**src/rtl/cond_issue_queue.sv**
```systemverilog
// rtl/cond_issue_queue.sv - instruction FIFO with ARM condition evaluation, squash counting and issue register
module cond_issue_queue #(
    parameter int DATA_W = 32,
    parameter int DEPTH  = 4,
    parameter int CNT_W  = 16
) (
    input  logic              clk,
    input  logic              reset,
    input  logic              in_valid,
    output logic              in_ready,
    input  logic [DATA_W-1:0] in_data,
    output logic              out_valid,
    input  logic              out_ready,
    output logic [DATA_W-1:0] out_data,
    input  logic [31:0]       cpsr,
    input  logic              flags_busy,
    input  logic              flush,
    input  logic              cond_bypass,
    output logic [CNT_W-1:0]  squash_count
);

    localparam int AW = $clog2(DEPTH);
    localparam logic [AW:0] FULL = (AW+1)'(DEPTH);
    localparam logic [CNT_W-1:0] CNT_MAX = '1;

    logic [DATA_W-1:0] mem [DEPTH];
    logic [AW-1:0]     wr_ptr, rd_ptr;
    logic [AW:0]       count;

    logic [DATA_W-1:0] head;
    logic [3:0]        cond;
    logic              flag_n, flag_z, flag_c, flag_v;
    logic              cond_pass, cond_ok;
    logic              eval, stage_free, push, pop, load, squash;
    logic              unused_cpsr;

    assign head   = mem[rd_ptr];
    assign cond   = head[DATA_W-1 -: 4];
    assign flag_n = cpsr[31];
    assign flag_z = cpsr[30];
    assign flag_c = cpsr[29];
    assign flag_v = cpsr[28];
    assign unused_cpsr = ^cpsr[27:0];

    always_comb begin
        cond_pass = 1'b0;
        case (cond)
            4'b0000: cond_pass = flag_z;
            4'b0001: cond_pass = !flag_z;
            4'b0010: cond_pass = flag_c;
            4'b0011: cond_pass = !flag_c;
            4'b0100: cond_pass = flag_n;
            4'b0101: cond_pass = !flag_n;
            4'b0110: cond_pass = flag_v;
            4'b0111: cond_pass = !flag_v;
            4'b1000: cond_pass = flag_c && !flag_z;
            4'b1001: cond_pass = !flag_c || flag_z;
            4'b1010: cond_pass = (flag_n == flag_v);
            4'b1011: cond_pass = (flag_n != flag_v);
            4'b1100: cond_pass = !flag_z && (flag_n == flag_v);
            4'b1101: cond_pass = flag_z || (flag_n != flag_v);
            4'b1110: cond_pass = 1'b1;
            default: cond_pass = 1'b0;
        endcase
    end

    // A failing head is dropped regardless of backpressure; a passing one waits for the stage
    assign cond_ok    = cond_bypass || cond_pass;
    assign in_ready   = (count < FULL);
    assign stage_free = !out_valid || out_ready;
    assign eval       = (count != '0) && !flags_busy && !flush;
    assign load       = eval && cond_ok && stage_free;
    assign squash     = eval && !cond_ok;
    assign pop        = load || squash;
    assign push       = in_valid && in_ready && !flush;

    always_ff @(posedge clk) begin
        if (push) begin
            mem[wr_ptr] <= in_data;
        end
    end

    always_ff @(posedge clk or negedge reset) begin
        if (!reset) begin
            wr_ptr       <= '0;
            rd_ptr       <= '0;
            count        <= '0;
            out_valid    <= 1'b0;
            out_data     <= '0;
            squash_count <= '0;
        end else if (flush) begin
            wr_ptr    <= '0;
            rd_ptr    <= '0;
            count     <= '0;
            out_valid <= 1'b0;
        end else begin
            wr_ptr <= wr_ptr + AW'(push);
            rd_ptr <= rd_ptr + AW'(pop);
            count  <= count + (AW+1)'(push) - (AW+1)'(pop);
            if (load) begin
                out_valid <= 1'b1;
                out_data  <= head;
            end else if (out_ready) begin
                out_valid <= 1'b0;
            end
            if (squash && squash_count != CNT_MAX) begin
                squash_count <= squash_count + 1'b1;
            end
        end
    end

endmodule

```
**config.mk**
```make
export PLATFORM = ihp-sg13g2
export DESIGN_NAME = cond_issue_queue
export DESIGN_NICKNAME = d
export VERILOG_FILES = /design/src/rtl/cond_issue_queue.sv
export SDC_FILE = /design/constraint.sdc
export NUM_CORES = 1
export LEC_CHECK = 0
export ABC_CLOCK_PERIOD_IN_PS = 5300
export BUFFER_PORTS_ARGS = -buffer_cell sg13g2_buf_4
export CAP_MARGIN = 20
export CORE_MARGIN = 35
export CORE_UTILIZATION = 26
export CTS_BUF_LIST = sg13g2_buf_8
export DETAILED_ROUTE_END_ITERATION = 12
export SYNTH_ARGS = -nofsm -noshare
export SYNTH_HDL_FRONTEND = slang
export SYNTH_SLANG_ARGS = --single-unit
```
**constraint.sdc**
```tcl
create_clock -name clk -period 5.3 [get_ports clk]
set_input_delay 1.06 -clock clk [delete_from_list [all_inputs] [get_ports clk]]
set_output_delay 1.06 -clock clk [all_outputs]
set_load 0.03 [all_outputs]
```
== After elaboration in Yosys (flattened, before gate mapping) ==
Memory sizes are Yosys's and may differ from the RTL's.
Index checks and enable logic that the tools add are counted.
Cells by class
  reductions and logical operators: 28
  div/mod/pow operators: 0
  $lt $le $gt $ge: 1
  add/sub/neg operators: 5
  multipliers: 0
  shift-type cells: 0
  bitwise logic cells: 1
  multiplexer cells: 9
  equality and inequality tests: 17
Operators by type and width (count)
  4-bit equality test (second input constant): 7
  16-bit by 1-bit adder with 16-bit output (second input constant): 1
  4-bit by 3-bit equality test with 1-bit output (second input constant): 4
  16-bit inequality test (second input constant): 1
  1-bit one-hot mux with 15 select lines: 1
  1-bit logical AND: 10
  4-bit by 2-bit equality test with 1-bit output (second input constant): 2
  1-bit zero test: 8
  3-bit nonzero test: 2
  1-bit logical OR: 5
  1-bit 2-to-1 mux: 5
  2-bit by 1-bit adder with 2-bit output: 2
  4-bit by 1-bit equality test with 1-bit output (second input constant): 1
  4-bit zero test: 1
  2-bit 2-to-1 mux: 2
  2-bit AND reduction: 2
  3-bit by 1-bit adder with 3-bit output: 1
  3-bit < comparator (second input constant): 1
  3-bit 2-to-1 mux: 1
  3-bit by 1-bit subtractor with 3-bit output: 1
  1-bit equality test: 1
  1-bit inequality test: 1
  1-bit NOT: 1
Word-level totals
  flip-flop bits (word level): 56
  bits of input ports: 71
  memories: 1
  bits in writable memories: 128
  latch bits: 0
  output and inout port bits: 50
  bits in read-only memories: 0
Memory list
  mem: words 4, width 32, read ports 1, clocked after Yosys merged registers in 0, wr ports 1, RTL line 26  | logic [DATA_W-1:0] mem [DEPTH];

== Logic depth before layout (Yosys ltp) ==
Gate-level depths: netlist (run 1).
  word-level depth: 9
  gate-level depth with buffers: 11
  mapped depth without buffers: 7

== Worst setup path after synthesis (run 1) ==
OpenSTA, ideal clock, no wires.
  path type: input to register
  start: in in_valid
  end: mem mem[0][30]
  data required time: 5.178 ns
  library setup time: 0.122 ns
  arrival time: 2.120 ns
  cell stages on the path: 5
  path buffers: 1
  setup slack: 3.058 ns
  path through: nor2b_1 -> inv_1 -> nor4_1 -> buf_1 -> mux2_1
Between the ends
  longest elaborated chain between the ends: 4
RTL lines
  start: declaration: RTL line 9  | input logic in_valid,
  1-bit logical AND (2 in series): RTL line 75  | assign push = in_valid && in_ready && !flush;
  1-bit 2-to-1 mux: RTL line 78  | if (push) begin
  1-bit 2-to-1 mux (not written as such): RTL line 79  | mem[wr_ptr] <= in_data;
  end: declaration: RTL line 26
No other way between the ends.

== Worst setup path after layout (run 1) ==
  start: in in_valid
  end: mem mem[0][25]
The elaborated chain is that of the path after synthesis.

==> run summary, run 1 <==
The flow ran to the end, but the final reports show violations. The checks that failed: max-fanout violations. The number of clock buffers inserted by TritonCTS is 49. The total length of routed Metal4 wires came out at 65 um. The buffer depth of the longest clock path is 3. Of all nets on the critical path, the largest fanout is 8.

The count of inserted tapcells is 0. The number of distinct library cells after synthesis is 30. The endpoint of the most critical register-to-register path is out_data[4]$_DFFE_PN0P_. Once layout is complete, the cells apart from fillers number 827.

The total setup buffers inserted after CTS is 0. The synthesized instance count came out at 541. The maximum number of pins on one net before global-route repair is 17.

The detailed router put a total of 15.8 mm of wire on Metal2. The critical path launch point type is an input pin. The element type at the critical path end is a register. The tree is rooted in a buf_8. Among all cell types in the netlist, the one instantiated most often is dfrbpq_1. In the final layout, the share of cells above drive strength 1 is 17.4%. The placed cell count came out at 770. 121 I/O pins were placed. The floorplan die height came out at approximately 310 um.

The total length of routed Metal3 wires came out at 12.5 mm. The leakage dissipation is 2490 nW. The clock tree synthesis step divided the H-tree into 5 levels. In the post-synthesis netlist, the biggest area contributors are dfrbpq_1 (60%), mux2_1 (20%), mux4_1 (8.2%), xnor2_1 (1.9%), buf_16 (1.2%). Across the run, the number of max-cap violations was 0. The synthesized cell area is 14,900 um2. The hold buffer count at cts came out at 0. The number of antenna violations at the first check in global routing is 0. The peak supply drop is 0.00224 V. At the later pin of the worst-skew pair, clock insertion delay measures around 300 ps. Following the worst setup path forward leads to its endpoint at mem[0][25]$_DFFE_PP_. The signal arrival time at the worst endpoint is 3150 ps. For this run, the leading register cell type out of synthesis is dfrbpq_1. The mean number of vias per cell is roughly 5.7.

The die extent in x came out at 309 um. The total routing usage reported by global routing is 3.93%. The number of global-route vias before repair came out at between 5,000 and 6,000. The starting density of the core came out at 26.6%.

The peak clock frequency supported by timing is 337 MHz. The total count of hold-check failures in the final report is 0. For the final routed database, the setup TNS stands at 0 ps.

The post-route fraction of the period consumed by the critical path came out at about 56%. For this run, the number of Yosys warnings is 1. The first routing iteration left between 100 and 150 violations. Summed over all layers, the global routing overflow is 0.

The total iterations of the first detailed-routing run is 4. The biggest area contributor in the post-synthesis netlist is dfrbpq_1. The worst setup path is of the in2reg kind. The worst path setup slack after routing is 2330 ps.

The synthesis-to-finish area growth came out at 22.5%. In this run the worst hold path is classified as reg2reg. The count of endpoints failing setup in the final report came out at 0.

Routability-driven placement finished with a final weighted congestion of 0.499. The sum of internal, switching and leakage power is 4.74 mW. The count of port buffers added during placement is 92.

The share of the Yosys chip area taken by registers is 60.5%. The HPWL after detailed placement is around 21 mm. The top-area cell type share of the netlist area came out at about 60%. The mean post-synth cell area is 27.6 um2.

The max-fanout violation count was 1. The clock tree skew after final layout is 6.41 ps. The core region is 56,000 um2.

The post-route DRC violation count came out at 0. Clock-pin slew was measured on the worst setup and hold paths at 30 ps. In this run the worst setup path begins at in_valid. The post-place setup slack is a little under 2000 ps. The final layout contains between 800 and 900 nets. The CTS tree is built.

The clock net sink count came out at 184. Setup repair after global routing left no endpoint under its margin. The register-to-register setup slack came out at 2390 ps.

The count of cells resized by post-cts repair came out at 0. The count of pins over their slew limit is 0. The row count is 62. Power spread over the standard cell area amounts to 260 nW/um2.

The clock period could shrink to 2970 ps. The number of vias in the routed layout came out at 4,711. The number of flip-flops and latches in the synthesized netlist is ~180.

The slew of the pin with the lowest slew margin came out at 1110 ps. The count of inserted antenna diode cells is 0. The mean routed wirelength per cell is 34.4 um. Data on the critical path is required at its endpoint by roughly 5500 ps. In the synthesized netlist, the cells that appear most often are dfrbpq_1 (184), mux2_1 (166), mux4_1 (32), buf_1 (22), xnor2_1 (20). The global-route wire length before repair is 41.8 mm. The residual antenna-violating net count after detailed routing is 0. The final core area utilization came out at 32.6%. The worst pin sits at a relative slew slack of between 50% and 60%. Measured in cells, the most critical reg-to-reg path has a length of 10. The floorplan die area came out at 95,700 um2. The beginning of the worst register-to-register path is rd_ptr[0]$_DFF_PN0_. The total routed wirelength came out at 28.4 mm.
## critical path, cell delays in order
cell and delay, ps:
buf_4 70, nor2b_1 250, inv_1 130, nor4_1 860, buf_2 370, buf_2 210, mux2_1 200
## state kept, by name, indices dropped and copies added, names as in the netlist
| register | count |
|---|---|
| count | 3 |
| out_valid | 1 |
| wr_ptr | 2 |
| out_data | 32 |
| rd_ptr | 2 |
| squash_count | 16 |
| mem | 128 |
## layout make-up
class	instances	area, um2
flip-flops and latches	184	9010
clock inverters	8	43.5
clock buffers	49	1160
tie cells	128	929
inverters	15	81.6
repair buffers	132	1630
fillers	3510	37800
multi-input cells	311	5410
## layout by cell type (no fill, tap or decap), types with 11 or more instances in the layout
master	count
xnor2_1	20
buf_1	37
nor2_1	11
inv_1	23
buf_4	92
dfrbpq_1	184
buf_8	49
nand3_1	12
tiehi	128
mux4_1	32
mux2_1	166
## report_power, final
group	total (mW)	internal, mW	switching (mW)
sequential	2.72	2.53	0.183
clock	1.11	0.682	0.429
combinational	0.912	0.536	0.376
total	4.74	3.75	0.989
## per-layer routing
layer | GRT usage (%) | share of wire [%]
Metal5 | 0 | 0
Metal2 | 9.56 | 56
Metal4 | 0 | 0.23
Metal3 | 6.46 | 44
## stage by stage
stage | instance area, um2 | hold slack [ps]
after floorplan | 15800 | 299
after global placement | 17100 | 289
after detailed placement | 17100 | 291
after CTS | 18300 | 301
after global routing | 18300 | 311
final | 18300 | 296
## kinds of logic after synthesis
group           after synthesis  share of synthesized area [%]
other cells                   1                         0.0487
compound gates               16                           1.10
flops                       184                           60.5
buf+inv                      45                           3.21
mux                         198                           28.4
xor+xnor                     24                           2.34
simple gates                 73                           4.44
## how the worst min path moves through the flow
stage	start	endpoint	slack [ps]	cells past startpoint
3_3_place_gp	squash_count[3]$_DFFE_PN0P_	squash_count[3]$_DFFE_PN0P_	290	1
4_1_cts	squash_count[3]$_DFFE_PN0P_	squash_count[3]$_DFFE_PN0P_	300	1
5_1_grt	squash_count[3]$_DFFE_PN0P_	squash_count[3]$_DFFE_PN0P_	310	1
2_1_floorplan	mem[1][0]$_DFFE_PP_	mem[1][0]$_DFFE_PP_	300	1
6_report	squash_count[3]$_DFFE_PN0P_	squash_count[3]$_DFFE_PN0P_	300	1
3_5_place_dp	squash_count[3]$_DFFE_PN0P_	squash_count[3]$_DFFE_PN0P_	290	1
Power figures use the tool's default switching activity.
==> run 2: changes to the inputs <==
--- a/config.mk
+++ b/config.mk
@@ -5,7 +5,7 @@
 export SDC_FILE = /design/constraint.sdc
 export NUM_CORES = 1
 export LEC_CHECK = 0
-export ABC_CLOCK_PERIOD_IN_PS = 5300
+export ABC_CLOCK_PERIOD_IN_PS = 2500
 export BUFFER_PORTS_ARGS = -buffer_cell sg13g2_buf_4
 export CAP_MARGIN = 20
 export CORE_MARGIN = 35
==> constraint.sdc (replaced) <==
create_clock -name clk -period 2.5 [get_ports clk]
set_input_delay 0.5 -clock clk [delete_from_list [all_inputs] [get_ports clk]]
set_output_delay 0.5 -clock clk [all_outputs]
set_load 0.03 [all_outputs]
==> run 2 against run 1 <==
  * The flow still finishes with violations (max-fanout violations)
  * Sequential share of layout area fell by 0.29 points
  * First-iteration DRC count increased by 21%
  * Final area increased by 0.60%
  * Worst hold slack got worse by 3.3 ps
==> run summary, run 2 (synthesized netlist as in run 1, its figures left out) <==
The post-place setup slack came out at 299 ps. The worst path meets setup with 315 ps of slack. Of the cells placed in the final design, the portion with a size suffix greater than 1 is 18.3%. The worst max-slew margin expressed relative to the limit came out at 82.2%.

For the pin with the worst max-slew slack, the measured transition is 447 ps. The internal power contribution is 7.96 mW. Along the worst path, the maximum fanout reaches 8. The clock net sink count is about 180. The relative contribution of the clock network to total power is 23.2%.

The mean number of vias per cell came out at 5.69. The design received a total of 0 well taps at floorplan. The required time of the worst setup path is approximately 2700 ps. The die extent in x came out at slightly above 300 um. The critical path class is reg2reg.

The register area came out at 9010 um2. In this run, the number of DRC markers left after iteration 0 of detailed routing was 140. The final critical-path required period came out at 2190 ps. The combinational share of power came out at 19.4%. For the final routed database, the setup TNS stands at 0 ps. The wire length on Metal2 is 15.9 mm. Setup violations remaining at the end of the flow were counted as 0.

The signal arrival time at the worst endpoint came out at 2370 ps. The min-delay analysis places its worst path in the category reg2reg. The peak clock frequency supported by timing is 458 MHz. The maximum number of pins on one net before global-route repair is 17. The tool flagged a number of max-cap violations equal to 0. The CTS tree is built.

The max-fanout violation count was 1. Setup repair after global routing left no endpoint under its margin. The number of setup buffers added after CTS is 0. Wire segments on Metal3 add up to 12.6 mm in the final route. The run finished, with violations left. The I/O pin count came out at 121.

The worst setup path is launched from a register. The row count is 62. The count of inserted antenna diode cells is 0.

The register with the most flip-flops is mem. The mean routed wirelength per cell is 34.2 um. Net switching is 20.7% of the power. The library cells used most frequently in the layout, excluding fill and tap cells, are dfrbpq_1 (184), mux2_1 (166), tiehi (128). The leakage dissipation is between 2000 and 2500 nW. The area growth from synthesis to layout is 23.2%. The library cell used most frequently in the layout, excluding fill and tap cells, is dfrbpq_1. For the final database, setup skew stands at 10.7 ps. The total routing usage reported by global routing is 3.93%. The buffer depth of the longest clock path is 3. The total power divided by cell area is 547 nW/um2. The share of power burned in registers came out at between 50% and 60%. The global-route wire length before repair is 41.4 mm. The number of vias in the routed layout came out at 4,765.

The starting density of the core came out at 26.6%. For this run the aggregate overflow at the end of global routing stands at 0. The number of global-route vias before repair came out at 5,302.

The total iterations of the first detailed-routing run is 4. The number of fill cells is 3,488. The hold buffer count at cts came out at 0.

The count of pins over their slew limit was 0. The floorplan step defined a core boundary enclosing 56,000 um2. The clock transition time at the flip-flop clock pins of the worst setup and hold paths is 30 ps. The HPWL after detailed placement is 21.6 mm. The count of port buffers added during placement came out at 92.

The total area of multi-input combinational cells came out at ~5400 um2. The final-stage net count came out at 902. For this design the total switching power over the nets is just over 2 mW. In the final layout, the registers with the most flip-flops are mem (128), out_data (32), squash_count (16). CTS placed an instance of buf_8 at the clock tree root. The peak supply drop is around 0.005 V. The count of nets left with antenna violations once routing finished came out at 0.

The floorplan die height is 309 um. The final instance count without filler cells is 837. The count of cells resized by post-cts repair came out at 0. The clock network latency to the later pin of the worst-skew pair came out at between 300 and 400 ps. The checks that failed: max-fanout violations. The maximum level of the CTS H-tree came out at 5.

The total count of hold-check failures in the final report is 0. The number of antenna violations at the first check in global routing is 0. The count of cells along the worst hold path came out at 1. The total length of routed Metal4 wires came out at between 90 and 100 um. The register with the most flip-flops in the layout has ~130 of them. After detailed routing, the total wire length is approximately 29 mm. For this run, design rule violations remaining after detail routing come to 0. STA classifies the critical path endpoint as a register. The floorplan die area is 95,700 um2.

The number of cells on the worst reg-to-reg path is 10. The post-route fraction of the period consumed by the critical path came out at 87.4%. The placed cell count is 780.

The global placement routability congestion is 0.497. The number of clock buffers inserted by TritonCTS came out at 49.
-- run 2: metal layers --
metal   part of all wire [%]  global-route usage, %
Metal5                     0                      0
Metal4                  0.35                      0
Metal3                    44                   6.51
Metal2                    56                   9.49
-- run 2: area by class of cell --
type	instances	share of cell area (%)
Timing Repair Buffer	142	9.47
Tie cell	128	5.06
Inverter	15	0.444
Multi-Input combinational cell	311	29.4
Clock inverter	8	0.237
Clock buffer	49	6.29
Sequential cell	184	49.1
-- run 2: power by group through the flow --
stage | combinational (mW) | sequential [mW] | clock (mW)
2_1_floorplan | 1.16 | 5.90 | 0
3_3_place_gp | 1.96 | 5.80 | 0
3_5_place_dp | 1.99 | 5.81 | 0
4_1_cts | 2.00 | 5.78 | 2.37
5_1_grt | 2.11 | 5.85 | 2.50
6_report | 1.95 | 5.77 | 2.33
-- run 2: worst paths after layout --
kind | start | endpoint | slack, ps
setup / recovery | rd_ptr[0]$_DFF_PN0_ | out_data[17]$_DFFE_PN0P_ | 310
min in group asynchronous | reset | out_valid$_DFFE_PN0P_ | 420
max in group asynchronous | reset | out_data[31]$_DFFE_PN0P_ | 1400
setup reg to reg | rd_ptr[0]$_DFF_PN0_ | out_data[17]$_DFFE_PN0P_ | 310
hold / removal | squash_count[3]$_DFFE_PN0P_ | squash_count[3]$_DFFE_PN0P_ | 290
hold reg to reg | squash_count[3]$_DFFE_PN0P_ | squash_count[3]$_DFFE_PN0P_ | 290
-- run 2: through the flow --
step	power [mW]	area (um2)	hold slack [ps]	util, %
after detailed placement	7.80	17200	285	30.6
after global placement	7.76	17200	288	30.6
final	10.0	18400	293	32.8
after CTS	10.2	18400	294	32.8
after floorplan	7.06	15800	299	-
after global routing	10.5	18400	305	32.8
-- run 2: worst max-delay path, stage by stage, from the launching register on --
cell and delay [ps]:
dfrbpq_1 340, buf_1 290, nor2_1 90, a221oi_1 170, nand4_1 220, nand4_1 120
xnor2_1 90, o21ai_1 220, buf_8 160, buf_2 160, mux2_1 190
==> run 3: changes to the inputs <==
--- a/config.mk
+++ b/config.mk
@@ -10,8 +10,8 @@
 export CAP_MARGIN = 20
 export CORE_MARGIN = 35
 export CORE_UTILIZATION = 26
-export CTS_BUF_LIST = sg13g2_buf_8
 export DETAILED_ROUTE_END_ITERATION = 12
+export SKIP_CTS_REPAIR_TIMING = 1
 export SYNTH_ARGS = -nofsm -noshare
 export SYNTH_HDL_FRONTEND = slang
 export SYNTH_SLANG_ARGS = --single-unit
==> run 3 against run 2 <==
  * The run still ends with max-fanout violations unresolved
  * Worst setup slack gained 13 ps
  * Utilization grew 0.62 points
  * Fmax rose by 0.62%
  * Clock skew is 7.6 ps higher
  * Count of clock-buffer cells in the layout did not move
  * Routed wire length shrank 0.42%
  * Register-to-register slack hardly changed
  * Critical path depth decreased by 1
  * Cell count did not move
  * Sequential share of layout area is 0.91 points lower
  * Critical endpoint is now out_data[23]$_DFFE_PN0P_
==> run summary, run 3 (synthesized netlist as in run 1, its figures left out) <==
The critical path's largest stage delay came out at 340 ps. The worst pin sits at a relative slew slack of 81.8%. The worst setup path is launched from a register. The post-route fraction of the period consumed by the critical path is 86.9%. The highest fanout seen on the critical path came out at 8. The die extent in x came out at 309 um. The wire length on Metal2 came out at approximately 16 mm.

The cell area reported after detailed placement came out at 17,200 um2. The critical path goes through buf_1 -> nor2_1 -> a221oi_1 -> nand4_1 -> nand4_1 -> xnor2_1 -> o21ai_1 -> buf_1 -> mux2_1. The min-delay analysis places its worst path in the category reg2reg. Ranked by flip-flop count, first place goes to mem. The total routed wirelength came out at 28.5 mm.

Across the run, the number of max-cap violations was 0. Among cell families on the critical path, the largest total delay comes from buffers and inverters. For this run the aggregate overflow at the end of global routing stands at 0. Global routing used 3.93% of the available tracks across all layers.

The floorplan step defined a die boundary enclosing 95,700 um2. The register-to-register setup slack came out at between 300 and 400 ps. The cell at the root of the clock tree is buf_8. On the critical path, the stage with the largest delay is an instance of dfrbpq_1. The sum of internal, switching and leakage power came out at 10.6 mW. The first global-routing pass estimated just over 40 mm of wire. The global placement routability congestion is 0.497. Once layout is done, the placed cells without fillers occupy ~19,000 um2. Hold is met by about 300 ps.

The most common cell after layout, fill and taps aside is dfrbpq_1. The worst path setup slack after routing came out at 328 ps. The number of global-route vias before repair is approximately 5,300. The mean routed wirelength per cell is between 30 and 40 um. The residual antenna-violating net count after detailed routing is 0. The HPWL after detailed placement came out at 21.6 mm.

Setup repair after global routing left no endpoint under its margin. The buffer depth of the longest clock path came out at 3. The post-place setup slack came out at 299 ps. The final route contains roughly 4,700 vias. The critical path is of the reg2reg type. Clock tree synthesis inserted a total of 49 buffers.

Before antenna repair, the detailed router went through 4 iterations. The total count of hold-check failures in the final report is 0. The count of buffer and inverter cells on the critical path is 2. For this run, design rule violations remaining after detail routing come to 0. The floorplan die height is 309 um. The most critical setup path has its startpoint at rd_ptr[0]$_DFF_PN0_. The maximum level of the CTS H-tree is 5. The setup TNS after final layout came out at 0 ps.

The total power divided by cell area is 566 nW/um2. The row count is 62. The clock net sink count came out at 184. The repair_antennas step left the layout with diodes totalling 0.

TritonCTS built the clock tree. The total length of routed Metal4 wires is 128 um. The register with the most flip-flops in the layout has 128 of them. The floorplan core area is 56,000 um2.

After the first detailed-routing iteration, the DRC count stood at between 150 and 200. The leakage dissipation came out at 2470 nW. The peak supply drop is between 0.004 and 0.005 V. The number of antenna violations at the first check in global routing is 0. The checks that failed: max-fanout violations. The required time of the worst setup path is 2750 ps. The starting density of the core is 26.6%. The count of inserted tapcells came out at 0. Dividing the detail-routed via count by the number of cells gives 5.67. In the final layout, the registers with the most flip-flops are mem (128), out_data (32), squash_count (16). Timing would allow up to 460 MHz. The count of port buffers added during placement is 92. The clock transition time at the flip-flop clock pins of the worst setup and hold paths is 30 ps. From synthesis to final layout, the design area changed by 25.6%.

The count of pins over their slew limit came out at 0. Entering global routing, the biggest net connects 17 pins. The final critical-path required period is 2170 ps. The clock tree skew after final layout came out at 18.3 ps. Summed over all nets, wire length on Metal3 after detailed routing comes to 12.5 mm. The element type at the critical path end is a register. For the pin with the worst max-slew slack, the measured transition is 456 ps.

The I/O pin count came out at 121. The clock network latency to the later pin of the worst-skew pair came out at between 300 and 400 ps. The max-fanout violation count is 1.

In this run the most critical hold path is launched from squash_count[3]$_DFFE_PN0P_. The final-stage net count is approximately 900. The count of endpoints failing setup in the final report came out at 0. In the layout the commonest cells are dfrbpq_1 (184), mux2_1 (166), tiehi (128). The run finished, with violations left. Data arrives at the worst endpoint at 2420 ps. The startpoint identified for the worst register-to-register timing path is rd_ptr[0]$_DFF_PN0_.

In the final layout, the share of cells above drive strength 1 is 18.3%.
==> run 3: cell types whose count changed in the layout (fill, tap and decap cells not counted) <==
cell    delta
buf_8     -16
buf_16    +16
==> run 3: through the flow <==
| stage | std cells | util, % |
|---|---|---|
| floorplan | 668 | - |
| global placement | 780 | 30.6 |
| detailed placement | 780 | 30.6 |
| CTS | 837 | 33.4 |
| global route | 837 | 33.4 |
| finish | 837 | 33.4 |
==> run 3: worst reg2reg max path, delay by kind of cell (launching register included) <==
family          cells  stage delay [ps]
compound gates      2              390
xor+xnor            1               80
buf+inv             2              590
flops               1              340
mux                 1              220
simple gates        3              430
==> run 3: path summary, 6_finish.rpt <==
kind / to / depth (start not counted)
max: out_data[23]$_DFFE_PN0P_ / 9
min: squash_count[3]$_DFFE_PN0P_ / 1
max in group asynchronous: out_data[31]$_DFFE_PN0P_ / 3
max reg2reg: out_data[23]$_DFFE_PN0P_ / 9
min reg2reg: squash_count[3]$_DFFE_PN0P_ / 1
min in group asynchronous: out_valid$_DFFE_PN0P_ / 1
==> run 3: final cells by class <==
class	count	area, um2
fillers	3464	37300
flip-flops and latches	184	9010
multi-input cells	311	5410
repair buffers	142	1740
clock buffers	49	1500
tie cells	128	929
inverters	15	81.6
clock inverters	8	43.5
==> run 3: power by group <==
part	internal (mW)	switching, mW
Sequential	5.37	0.397
Clock	1.91	0.959
Combinational	1.15	0.800
Total	8.43	2.16
==> run 3: layer usage <==
| metal | global-route usage (%) | part of all wire (%) | vias to the layer above |
|---|---|---|---|
| Metal2 | 9.52 | 56 | 2101 |
| Metal1 | - | - | 2615 |
| Metal5 | 0 | 0 | - |
| Metal4 | 0 | 0.45 | 0 |
| Metal3 | 6.48 | 44 | 28 |
